===== src/rtl/mem_req_arbiter.sv =====
// Round-robin arbiter sharing one memory_interface port between a line-fill
// reader (requester 0) and a writeback buffer (requester 1).
// Optional WAIT-state timeout is enabled with `define ARB_TIMEOUT_EN.
module mem_req_arbiter #(
  parameter int ADDR_W  = 14,
  parameter int DATA_W  = 64,
  parameter int TIMEOUT = 255
) (
  input  logic              clk,
  input  logic              rst,
  input  logic              req0,
  input  logic              req1,
  input  logic              rd_wrt0,
  input  logic              rd_wrt1,
  input  logic [ADDR_W-1:0] addr0,
  input  logic [ADDR_W-1:0] addr1,
  input  logic [DATA_W-1:0] wdata0,
  input  logic [DATA_W-1:0] wdata1,
  output logic              ack0,
  output logic              ack1,
  output logic [DATA_W-1:0] rdata,
  output logic              err,
  output logic              busy,
  output logic [1:0]        gnt,
  output logic              mem_enable,
  output logic              mem_rd_wrt,
  output logic [ADDR_W-1:0] mem_addr,
  output logic [DATA_W-1:0] mem_data_out,
  input  logic [DATA_W-1:0] mem_data_in,
  input  logic              mem_done
);

  typedef enum logic [1:0] {IDLE, ISSUE, WAIT, RESP} state_t;

  state_t              r_state;
  logic                r_last_grant;
  logic                r_done_q;
  logic [1:0]          r_gnt;
  logic                r_mem_enable;
  logic                r_mem_rd_wrt;
  logic [ADDR_W-1:0]   r_mem_addr;
  logic [DATA_W-1:0]   r_mem_data_out;
  logic [DATA_W-1:0]   r_rdata;
  logic                r_ack0;
  logic                r_ack1;

  logic                w_done_rise;
  logic                w_any_req;
  logic                w_pick1;

  // Only an edge on mem_done counts, so a level left over from the previous
  // transaction can never complete the next one.
  assign w_done_rise = mem_done & ~r_done_q;
  assign w_any_req   = req0 | req1;
  // Requester 1 wins when alone, or on a tie when requester 0 went last.
  assign w_pick1     = req1 & (~req0 | ~r_last_grant);

`ifdef ARB_TIMEOUT_EN
  localparam int CNT_W = ($clog2(TIMEOUT + 1) > 8) ? $clog2(TIMEOUT + 1) : 8;

  logic [CNT_W-1:0] r_cnt;
  logic             r_err;

  // NOTE: state registers use non-blocking assignments so every branch sees
  // pre-edge values regardless of statement order.
  always_ff @(posedge clk or negedge rst) begin
    if (!rst) begin
      r_cnt <= '0;
      r_err <= 1'b0;
    end else begin
      case (r_state)
        ISSUE:   r_cnt <= '0;
        WAIT:    begin
          r_cnt <= r_cnt + 1'b1;
          r_err <= ~w_done_rise & (r_cnt == CNT_W'(TIMEOUT - 1));
        end
        default: r_err <= 1'b0;
      endcase
    end
  end

  logic w_timeout;
  assign w_timeout = (r_state == WAIT) & ~w_done_rise & (r_cnt == CNT_W'(TIMEOUT - 1));
  assign err       = r_err;
`else
  logic w_timeout;
  logic w_unused_timeout;
  assign w_timeout        = 1'b0;
  assign w_unused_timeout = (TIMEOUT == 0);
  assign err              = 1'b0;
`endif

  always_ff @(posedge clk or negedge rst) begin
    if (!rst) begin
      r_state        <= IDLE;
      r_last_grant   <= 1'b1;
      r_done_q       <= 1'b0;
      r_gnt          <= 2'b00;
      r_mem_enable   <= 1'b0;
      r_mem_rd_wrt   <= 1'b0;
      r_mem_addr     <= '0;
      r_mem_data_out <= '0;
      r_rdata        <= '0;
      r_ack0         <= 1'b0;
      r_ack1         <= 1'b0;
    end else begin
      r_done_q <= mem_done;
      case (r_state)
        IDLE: begin
          if (w_any_req) begin
            r_mem_rd_wrt   <= w_pick1 ? rd_wrt1 : rd_wrt0;
            r_mem_addr     <= w_pick1 ? addr1   : addr0;
            r_mem_data_out <= w_pick1 ? wdata1  : wdata0;
            r_gnt          <= w_pick1 ? 2'b10   : 2'b01;
            r_last_grant   <= w_pick1;
            r_mem_enable   <= 1'b1;
            r_state        <= ISSUE;
          end
        end
        ISSUE: begin
          r_mem_enable <= 1'b0;
          r_state      <= WAIT;
        end
        WAIT: begin
          if (w_done_rise) begin
            if (r_mem_rd_wrt) r_rdata <= mem_data_in;
            r_ack0  <= r_gnt[0];
            r_ack1  <= r_gnt[1];
            r_state <= RESP;
          end else if (w_timeout) begin
            r_ack0  <= r_gnt[0];
            r_ack1  <= r_gnt[1];
            r_state <= RESP;
          end
        end
        RESP: begin
          r_ack0  <= 1'b0;
          r_ack1  <= 1'b0;
          r_gnt   <= 2'b00;
          r_state <= IDLE;
        end
        default: r_state <= IDLE;
      endcase
    end
  end

  assign ack0         = r_ack0;
  assign ack1         = r_ack1;
  assign rdata        = r_rdata;
  assign busy         = (r_state != IDLE);
  assign gnt          = r_gnt;
  assign mem_enable   = r_mem_enable;
  assign mem_rd_wrt   = r_mem_rd_wrt;
  assign mem_addr     = r_mem_addr;
  assign mem_data_out = r_mem_data_out;

endmodule


===== config.mk =====
export PLATFORM = asap7
export DESIGN_NAME = mem_req_arbiter
export DESIGN_NICKNAME = d
export VERILOG_FILES = /design/src/rtl/mem_req_arbiter.sv
export SDC_FILE = /design/constraint.sdc
export NUM_CORES = 1
export LEC_CHECK = 0
export BUFFER_PORTS_ARGS = -buffer_cell BUFx4_ASAP7_75t_R
export CAP_MARGIN = 0
export CELL_PAD_IN_SITES_DETAIL_PLACEMENT = 2
export CELL_PAD_IN_SITES_GLOBAL_PLACEMENT = 2
export CORE_ASPECT_RATIO = 0.7
export CORE_UTILIZATION = 33
export CORNER = TC
export DETAILED_ROUTE_END_ITERATION = 7
export GPL_TIMING_DRIVEN = 0
export PLACE_DENSITY_LB_ADDON = 0.1
export SLEW_MARGIN = 40
export SYNTH_ARGS = -nofsm -noshare
export SYNTH_HDL_FRONTEND = slang
export SYNTH_SLANG_ARGS = --single-unit

===== constraint.sdc =====
# times in ps, capacitances in fF
create_clock -name clk -period 715 [get_ports clk]
set_clock_uncertainty 15 [all_clocks]
set_input_delay 35.75 -clock clk [delete_from_list [all_inputs] [get_ports clk]]
set_output_delay 35.75 -clock clk [all_outputs]
set_load 2 [all_outputs]

* Yosys cells after proc, flatten, opt, wreduce, memory -nomap -nowiden
Index checks and enable logic that the tools add are counted.
** Word-level totals
- Register bits after elaboration :: 152
- Output and inout port bits :: 150
- Word-level logic and storage cells :: 49
** Cells by class
- Equality and inequality tests :: 5
- Multiplexer cells :: 15
- Bitwise operators :: 7
- Reduce and logical (&&, ||, !) cells :: 11
** Operator list (number)
- two-way mux 64 bit :: 1
- two-way mux 14 bit :: 1
- AND reduction 2 bit :: 5
- two-way mux 2 bit :: 4
- one-hot mux 2 bit (4 select lines) :: 1
- nonzero test 2 bit :: 4
- one-hot mux 1 bit (2 select lines) :: 3
- equality test 2 bit (second input constant) :: 2
- two-way mux 1 bit :: 4
- != test 2 bit (second input constant) :: 2
- one-hot mux 2 bit (2 select lines) :: 1
- inverter 1 bit :: 3
- AND reduction 3 bit :: 1
- AND 1 bit :: 2
- equality test 2 x 1 -> 1 bit (second input constant) :: 1
- zero test 2 bit :: 1
- OR 1 bit :: 2

* Longest topological paths before layout
Gate-level depths: netlist (run 1).
- Depth in word-level cells :: 6
- Mapped depth :: 7

* Worst setup path after synthesis (run 1)
OpenSTA, ideal clock, no wires.
- Path type :: register to register
- Start :: register r_state[0]
- End :: register r_rdata[10] (netlist: rdata[10])
- Library setup time :: 18.8 ps
- Data arrival time :: 228.7 ps
- Required time :: 681.2 ps
- Path slack :: 452.5 ps
- Stages on the path, launching flop included :: 7
- Buffers on the path :: 2
- Clock period less this slack :: 262.5 ps
- Cells stage by stage :: DFFASRHQNx1 -> INVx3 -> OR4x2 -> BUFx12f -> BUFx12f -> NAND2x1 -> OA21x2
** Between the ends
- Word-level cells in the longest chain between the ends :: 2
** RTL lines
- start: declaration :: RTL line 35 : state_t r_state;
- start signal: assignment :: RTL line 95 : r_state <= IDLE;
- start signal: assignment :: RTL line 117 : r_state <= ISSUE;
- start signal: assignment :: RTL line 122 : r_state <= WAIT;
- equality test 2 bit :: RTL line 108 : case (r_state)
- AND reduction 3 bit (no source line)
- end signal: assignment :: RTL line 126 : if (r_mem_rd_wrt) r_rdata <= mem_data_in;
- end: declaration :: RTL line 43 : logic [DATA_W-1:0] r_rdata;
Every way passes these cells.
A chain may end at the register's enable or synchronous reset.

* Final worst setup path (run 1)
- Start :: register r_state[0]
- End :: register r_mem_data_out[58] (netlist: mem_data_out[58])
** Between the ends
- Word-level cells in the longest chain between the ends :: 2
** RTL lines
- zero test 2 bit :: RTL line 108
- AND reduction 2 bit (no source line)
- end signal: assignment :: RTL line 113 : r_mem_data_out <= w_pick1 ? wdata1 : wdata0;
- end: declaration :: RTL line 42 : logic [DATA_W-1:0] r_mem_data_out;
Every way passes these cells.

==> results.tsv, run 1 <==
metric	value	unit
drt wl/cell	3.26	um
DRC	0	
CTS tree	built	
Longest Clk Path Bufs	2	
most frequent CP cell	BUFx6f	
Synth Cell Area	113	um^2
first-pass iteration count of the detailed router	4	
Max Cap Viol	0	
cell area after layout	202	um^2
Slew Viols, Final	0	
DP Wirelength	2880	um
routed wire length	6100	um
final hold vios	0	
reg2reg path depth	7	
RSZ-0062 raised after global routing	no	
Pwr per Cell Area	9230	mW/mm^2
Area growth syn-to-layout	79.5	%
share of layout cells above drive strength 1	56.2	%
I/O pins	377	
core area	333	um^2
routability cong.	0.559	
FF-to-FF Start	r_state[0]	
total gr overflow	0	
CP required	760	ps
Clock Root Buffer	BUFx8	
Total Nets Final	1970	
vias in the first global route	11400	
CTS sink cnt	152	
GRT Total Usage	13.9	%
Chip Width	24.1	um
top post-synthesis cells by count	152 x DFFASRHQNx1, 151 x INVx1, 146 x NAND2x1	
pin count of the biggest net entering global routing	61	
Final min period	310	ps
leakage power figure	0.165	uW
number of antenna cells inserted	0	
post-synth top area cell	DFFASRHQNx1	
Mapped Cells	741	
DP Area	162	um^2
CTS buffer count	17	
fin util	60.7	%
Final setup viols	0	
synthesis-stage register bit count	152	
crit start category	register	
initial core utilization	33.8	%
worst hold path type	input port to asynchronous set/reset pin	
Resized cells post-CTS	0	
FP Rows	56	
Final Cycle Share	43.4	%
sequential area share after synthesis	51.2	%
max frequency	3.22	GHz
Die H	17.5	um
Synth async-reset ratio	100	%
Max IR drop VDD	3.57	mV
worst path cell trace	AND2x4, OAI21x1, BUFx3, BUFx6f, BUFx6f, AOI22x1, BUFx2	
Critical Path AT	355	ps
vias per inst	6.69	
setup TNS	0	ps
first-pass GRT wire length	7080	um
top-area cell type share of the netlist area	51.2	%
CP max stage cell	DFFASRHQNx1	
Worst-path clk slew	15	ps
DR vias	12500	
Crit Path Category	register to register	
top post-synthesis cells by area	DFFASRHQNx1 51%, NAND2x1 11%, AOI22x1 10%, AOI21x1 8.3%, OA21x2 5.9%	
number of port buffers	375	
Synth Warn #	1	
crit path launch	r_state[0]	
Most used DFF post-synth	DFFASRHQNx1	
Synth Area per Inst	0.152	um^2
Clock Latency Late Sink	78	ps
delay of the slowest critical-path stage	86	ps
Slew HR	43.6	%
Worst Setup End Kind	register	
CP Max Fanout	10	
final antenna-violating net count	0	
status	completed	
Worst Max-Slew Pin Slew	181	ps
count leader, synth	DFFASRHQNx1	
die area	420	um^2
Netlist cell types	23	
H-tree levels	4	
DRT iter0 DRCs	256	
-- through the flow --
step | setup WS [ps] | total power, uW | std cells | hold WS, ps
after CTS | 418 | 1730 | 1697 | -28.3
after global placement | 433 | 1330 | 1379 | 34.6
final | 405 | 1860 | 1868 | 5.36
after global routing | 397 | 1910 | 1868 | 1.83
after detailed placement | 430 | 1340 | 1381 | 28.7
after floorplan | 453 | 1010 | 892 | -5.92
-- power by group --
| part | internal (uW) | total [uW] | switching (uW) |
|---|---|---|---|
| clock | 198 | 321 | 123 |
| sequential | 446 | 565 | 119 |
| combinational | 506 | 978 | 472 |
-- cell usage in the layout, fill, tap and decap left out --
cell type / count
INVx6: 1
AO32x1: 2
BUFx24: 2
TIEHIx1: 152
AOI21x1: 80
INVx3: 5
OAI21x1: 3
OA21x2: 65
BUFx4f: 4
XOR2x2: 1
AOI22x1: 80
BUFx10: 5
BUFx4: 374
BUFx8: 3
BUFx2: 473
BUFx12f: 7
OR4x2: 1
INVx1: 151
DFFASRHQNx1: 152
OA211x2: 1
BUFx16f: 16
OR2x2: 1
AND2x4: 1
OR3x1: 1
BUFx6f: 11
INVx4: 3
TIELOx1: 1
OAI22x1: 2
BUFx3: 12
NAND2x1: 146
-- worst max-delay path: cells and delay by family (launching register included) --
kind / cells / cell delay [ps]
AOI/OAI and AO/OA: 2 / 32
buffers and inverters: 4 / 115
DFF: 1 / 86
and+or+nand+nor: 1 / 34
-- path summary, 6_finish.rpt --
path | end | slack (ps)
max in group asynchronous | rdata[32] | 585
setup reg to reg | mem_data_out[58] | 405
hold reg to reg | ack0 | 44
setup / recovery | mem_data_out[58] | 405
min in group clk | rdata[61] | 6
hold / removal | rdata[1] | 5
-- timing repair --
item	in CTS	in global routing
endpoints found under the hold margin	212	81
setup buffers	0	0
hold buffers	284	171
-- cell type report --
type	count	area [um^2]
multi-input combinational	384	42.0
clock inverter	8	0.671
inverter	152	6.68
timing repair buffer	832	72.4
tap	112	3.27
buffer	51	6.18
fill	2421	131
clock buffer	24	6.58
sequential	152	57.6
tie	153	6.69
-- registers in the layout, indices dropped and copies added (netlist names) --
name	flops
r_last_grant	1
r_state	2
mem_data_out	64
ack1	1
rdata	64
mem_rd_wrt	1
mem_addr	14
ack0	1
gnt	2
mem_enable	1
r_done_q	1
-- per-layer routing --
layer  up-vias  wire length [um]  global-route usage [%]  part of all wire, %
M3        1032              3150                    28.7                   52
M7           -                 0                       0                    0
M6           2                 0                       0                    0
M1        4203                 -                       -                    -
M4         282               574                    6.05                  9.4
M2        6983              2030                    27.8                   33
M5           2               344                    5.61                  5.6
-- logic make-up (layout without fill, tap and decap cells) --
kind of cell,Yosys count,in the layout,synth area share (%)
compound gates,233,233,25.4
xor+xnor,1,1,0.142
buf+inv,203,1067,11.4
flops,152,152,51.2
other cells,2,153,0.0777
simple gates,150,150,11.7
No activity file was read; power rests on OpenSTA's default activity.
==> run 2: changes to the inputs <==
Settings changed: CORE_UTILIZATION 33 to 28.
Clock period 715 ps to 270 ps, I/O delays scaled along.
==> run 2 against run 1 <==
Effect of this change:
- the flow now finishes with violations (hold timing, setup timing)
- die area rose by 16%
- final cell count rose by 11%
- register-to-register slack got worse by 410 ps
- sequential power rose to 2.6 times the previous value
- utilization fell by 5.5 points
- clock-buffer cell count fell by 2
- sequential cell count did not move
- design area rose by 7.5%
- routed wire length fell by 5.4%
- first-iteration DRC count fell by 5.5%
- critical endpoint is now mem_data_out[38]
- largest cell class unchanged
==> results.tsv, run 2 (same netlist as run 1, synthesis figures left out) <==
metric	value	unit	change
worst hold path type	input port to register		was input port to asynchronous set/reset pin
violated checks	hold timing, setup timing		
crit path launch	r_state[0]		unchanged
CP Max Fanout	10		unchanged
total gr overflow	0		unchanged
CTS sink cnt	152		unchanged
routability cong.	0.547		was 0.559
crit start category	register		unchanged
FF-to-FF Start	r_state[0]		unchanged
FP Rows	61		was 56
number of port buffers	375		unchanged
Die H	18.8	um	was 17.5 um
Clock Latency Late Sink	80	ps	was 78 ps
number of antenna cells inserted	0		unchanged
Critical Path End	mem_data_out[38]		was mem_data_out[58]
first-pass GRT wire length	6050	um	was 7080 um
Crit Path Category	register to register		unchanged
core area	394	um^2	was 333 um^2
Max IR drop VDD	6.33	mV	was 3.57 mV
Longest Clk Path Bufs	2		unchanged
GRT Total Usage	10.2	%	was 13.9%
Total Nets Final	2160		was 1970
CTS buffer count	17		unchanged
flop2flop setup slack	-10	ps	was 405 ps
final worst slack	-9.83	ps	was 405 ps
Max Cap Viol	0		unchanged
Chip Width	26.0	um	was 24.1 um
Slew Viols, Final	0		unchanged
Worst Setup End Kind	register		unchanged
Final Cycle Share	104	%	was 43.4%
max frequency	3.57	GHz	was 3.22 GHz
Worst-path clk slew	19	ps	was 15 ps
RSZ-0062 raised after global routing	yes		was no
Pwr per Cell Area	21600	mW/mm^2	was 9230 mW/mm^2
pin count of the biggest net entering global routing	56		was 61
Slew HR	40.3	%	was 43.6%
Final min period	280	ps	was 310 ps
reg2reg path depth	7		unchanged
initial core utilization	28.6	%	was 33.8%
I/O pins	377		unchanged
Final setup viols	24		was 0
vias in the first global route	10800		was 11400
Area growth syn-to-layout	92.9	%	was 79.5%
commonest non-fill, non-tap cell in the layout	BUFx2		unchanged
routed wire length	5770	um	was 6100 um
die area	487	um^2	was 420 um^2
pre-CTS worst setup slack	-14.6	ps	was 430 ps
Worst Max-Slew Pin Slew	191	ps	was 181 ps
Critical Path AT	318	ps	was 355 ps
FF-to-FF End	mem_data_out[38]		was mem_data_out[58]
leakage power figure	0.180	uW	was 0.165 uW
DP Area	162	um^2	about the same
final hold vios	79		was 0
first-pass iteration count of the detailed router	4		unchanged
DR vias	12800		was 12500
drt wl/cell	2.79	um	was 3.26 um
CP required	308	ps	was 760 ps
CTS tree	built		unchanged
DRC	0		unchanged
total power	4700	uW	was 1860 uW
DRT iter0 DRCs	242		was 256
final antenna-violating net count	0		unchanged
cell area after layout	217	um^2	was 202 um^2
status	complete, but fails checks		was completed
commonest cells after routing, fill and taps aside	650 x BUFx2, 373 x BUFx4, 152 x DFFASRHQNx1, 152 x TIEHIx1, 151 x INVx1		was 473 x BUFx2, 374 x BUFx4, 152 x DFFASRHQNx1, 152 x TIEHIx1, 151 x INVx1
vias per inst	6.19		was 6.69
share of layout cells above drive strength 1	60.5	%	was 56.2%
DP Wirelength	2830	um	was 2880 um
H-tree levels	4		unchanged
Clock Root Buffer	BUFx8		unchanged
hold slack	-17.7	ps	was 5.36 ps
-- run 2: cell count changes in the layout (fill, tap and decap cells not counted), moves of 3 or more --
cell     previous run  this run
BUFx12f             7        10
BUFx10              5         1
BUFx2             473       650
BUFx3              12        17
BUFx6f             11        15
-- run 2: power breakdown --
group | switching, uW | internal [uW]
logic | 1160 | 1260
registers | 289 | 1180
clock network | 322 | 482
-- run 2: worst min path at each step --
stage | from | to | slack, ps | depth (start not counted)
after floorplan | rst | r_last_grant | -28 | 0
after global placement | mem_done | r_done_q | 12 | 1
after detailed placement | rst | rdata[58] | 5 | 1
after CTS | wdata0[38] | mem_data_out[38] | -54 | 3
after global routing | wdata1[20] | mem_data_out[20] | -21 | 5
final | wdata1[20] | mem_data_out[20] | -18 | 5
-- run 2: cell type report --
class                      count  area [um^2]
inverter                     152         6.68
tie                          153         6.69
clock buffer                  22         6.01
timing repair buffer        1022         86.9
clock inverter                 9        0.816
multi-input combinational    384         42.1
fill                        2856          177
tap                          122         3.56
buffer                        51         6.82
sequential                   152         57.6
-- run 2: critical path, cell delays in order (launching register included) --
cell         delay (ps)
DFFASRHQNx1          66
BUFx3                26
AND2x4               21
OAI21x1              12
BUFx6f               25
BUFx12f              25
BUFx6f               29
AOI22x1              23
-- run 2: what timing repair did --
| item | in CTS | in global routing |
|---|---|---|
| hold buffers | 287 | 345 |
| cloned | 1 | 1 |
| setup buffers | 6 | 4 |
| endpoints found under the hold margin | 255 | 145 |
| pin swaps | 1 | 7 |
| endpoints found under the setup margin | 142 | 139 |
| gates resized for setup | 5 | 16 |
-- run 2: metal layers --
metal | up-vias | track usage [%] | routed length (um) | part of all wire [%]
M7 | - | 0 | 0 | 0
M6 | 0 | 0 | 0 | 0
M5 | 0 | 5.57 | 372 | 6.4
M4 | 311 | 4.22 | 424 | 7.3
M3 | 849 | 20.0 | 3070 | 53
M2 | 7058 | 20.4 | 1910 | 33
M1 | 4582 | - | - | -
-- run 2: metrics by stage --
step	instances	utilization [%]	TNS, ps
5_1_grt	2067	55.1	-545
4_1_cts	1717	48.4	-1.21
3_5_place_dp	1392	41.2	-1454
2_1_floorplan	892	-	0
3_3_place_gp	1389	40.9	-1326
6_report	2067	55.1	-44.7
==> run 3: changes to the inputs <==
Settings changed: CELL_PAD_IN_SITES_DETAIL_PLACEMENT 2 to 1, CTS_CLUSTER_SIZE set to 14.
==> run 3 against run 2 <==
Effect of this change:
- the run still ends with hold timing, setup timing unresolved
- clock-buffer cell count unchanged
- sequential cell count unchanged
- via count down 7.0%
- combinational power down 4%
- maximum frequency up 3.3%
- first-iteration DRC count down 51%
- clock power up 0.5%
- routed wire length down 24%
- worst hold slack better by 1.7 ps
- final cell count unchanged
- design area up 0.15%
==> results.tsv, run 3 (same netlist as run 1, synthesis figures left out) <==
metric	value	unit	change
Final Cycle Share	100	%	was 104%
total power	4590	uW	was 4700 uW
Chip Width	26.0	um	unchanged
hold depth	5		unchanged
Slew Viols, Final	0		unchanged
hold path start	wdata1[55]		was wdata1[20]
leakage power figure	0.181	uW	was 0.180 uW
routability cong.	0.547		unchanged
reg2reg path depth	6		was 7
vias per inst	5.76		was 6.19
commonest non-fill, non-tap cell in the layout	BUFx2		unchanged
CTS tree	built		unchanged
die area	487	um^2	unchanged
final worst slack	-0.794	ps	was -9.83 ps
max frequency	3.69	GHz	was 3.57 GHz
H-tree levels	4		unchanged
final antenna-violating net count	0		unchanged
FF-to-FF Start	r_state[1]		was r_state[0]
dpl cells	1392		unchanged
Die H	18.8	um	unchanged
first-pass GRT wire length	5560	um	was 6050 um
Worst-path clk slew	13	ps	was 19 ps
RSZ-0062 raised after global routing	yes		unchanged
crit start category	register		unchanged
vias in the first global route	10500		was 10800
CP required	313	ps	was 308 ps
DRC	0		unchanged
FF-to-FF End	rdata[22]		was mem_data_out[38]
core area	394	um^2	unchanged
Worst Max-Slew Pin Slew	175	ps	was 191 ps
Crit Path Category	register to register		unchanged
routed wire length	4360	um	was 5770 um
GRT Total Usage	9.26	%	was 10.2%
Longest Clk Path Bufs	2		unchanged
Worst Setup End Kind	register		unchanged
CP Max Fanout	10		unchanged
Pwr per Cell Area	21100	mW/mm^2	was 21600 mW/mm^2
status	complete, but fails checks		unchanged
commonest cells after routing, fill and taps aside	652 x BUFx2, 373 x BUFx4, 152 x DFFASRHQNx1, 152 x TIEHIx1, 151 x INVx1		was 650 x BUFx2, 373 x BUFx4, 152 x DFFASRHQNx1, 152 x TIEHIx1, 151 x INVx1
FP Rows	61		unchanged
Clock Latency Late Sink	79	ps	was 80 ps
CTS sink cnt	152		unchanged
number of antenna cells inserted	0		unchanged
violated checks	hold timing, setup timing		unchanged
Slew HR	45.3	%	was 40.3%
I/O pins	377		unchanged
first-pass iteration count of the detailed router	3		was 4
Final min period	271	ps	was 280 ps
drt wl/cell	2.11	um	was 2.79 um
Area growth syn-to-layout	93.2	%	was 92.9%
WHS Endpoint	mem_data_out[55]		was mem_data_out[20]
Total Nets Final	2160		unchanged
total gr overflow	0		unchanged
flop2flop setup slack	-0.8	ps	was -10 ps
DRT iter0 DRCs	119		was 242
non-filler cells, final	2067		unchanged
Final setup viols	3		was 24
worst hold path type	input port to register		unchanged
initial core utilization	28.6	%	unchanged
CTS buffer count	17		unchanged
DP Wirelength	2750	um	was 2830 um
pin count of the biggest net entering global routing	56		unchanged
Max Cap Viol	0		unchanged
Clock Root Buffer	BUFx8		unchanged
final hold vios	76		was 79
hold slack	-16.0	ps	was -17.7 ps
Max IR drop VDD	7.45	mV	was 6.33 mV
Critical Path AT	314	ps	was 318 ps
share of layout cells above drive strength 1	60.5	%	unchanged
number of port buffers	375		unchanged
DR vias	11900		was 12800
pre-CTS worst setup slack	-14.6	ps	about the same
[run 3: cell count changes in the layout (fill, tap and decap cells not counted)]
cell,change
INVx5,-2
BUFx10,+1
BUFx3,-5
BUFx12f,+2
BUFx4f,+3
BUFx6f,-3
BUFx2,+2
INVx4,+2
[run 3: critical path: stages, from the launching register on]
cell,delay (ps)
DFFASRHQNx1,59
BUFx6f,23
OR4x2,58
BUFx12f,28
BUFx12f,23
NAND2x1,13
OA21x2,25
[run 3: final cells by class]
type	instances	area, um^2
Clock inverter	9	0.787
Sequential cell	152	57.6
Multi-Input combinational cell	384	42.1
Timing Repair Buffer	1022	86.8
Inverter	152	6.68
Tie cell	153	6.69
Clock buffer	22	6.14
Tap cell	122	3.56
Buffer	51	7.09
Fill cell	2982	177
[run 3: routing by layer]
metal	global-route usage, %	up-vias	wire length [um]
M7	0	-	0
M6	0	0	0
M5	5.12	0	338
M4	3.97	300	329
M3	17.7	662	2190
M2	19.0	6354	1500
M1	-	4582	-
[run 3: power by group]
part / total (uW) / internal [uW] / leakage (uW) / switching, uW
sequential: 1440 / 1180 / 0.0285 / 256
combinational: 2340 / 1270 / 0.142 / 1070
clock: 808 / 492 / 0.0105 / 315
total: 4590 / 2940 / 0.181 / 1650
[run 3: how the worst max path moves through the flow]
stage | slack [ps] | to | startpoint | cells past startpoint
finish | -0.8 | rdata[22] | r_state[1] | 6
global route | -7 | rdata[26] | r_state[1] | 6
CTS | 0.4 | mem_addr[1] | r_state[0] | 7
detailed placement | -15 | rdata[30] | r_state[0] | 6
global placement | -13 | rdata[32] | r_state[0] | 6
floorplan | 8 | rdata[10] | r_state[0] | 6
[run 3: timing repair]
action                                  CTS  global route
endpoints found under the setup margin  142           128
hold buffers                            288           345
gates resized for setup                   5            17
cloned                                    1             1
hold endpoints to repair                250           145
pin swaps                                 1            34
setup buffers                             6             3
[run 3: metrics by stage]
stage | hold slack, ps | cell area [um^2] | utilization, % | TNS [ps]
4_1_cts | -53.8 | 191 | 48.5 | 0
5_1_grt | -19.0 | 217 | 55.2 | -331
3_3_place_gp | 12.3 | 161 | 40.9 | -1326
3_5_place_dp | 4.95 | 162 | 41.2 | -1449
6_report | -16.0 | 217 | 55.2 | -1.27
2_1_floorplan | -28.2 | 119 | - | 0
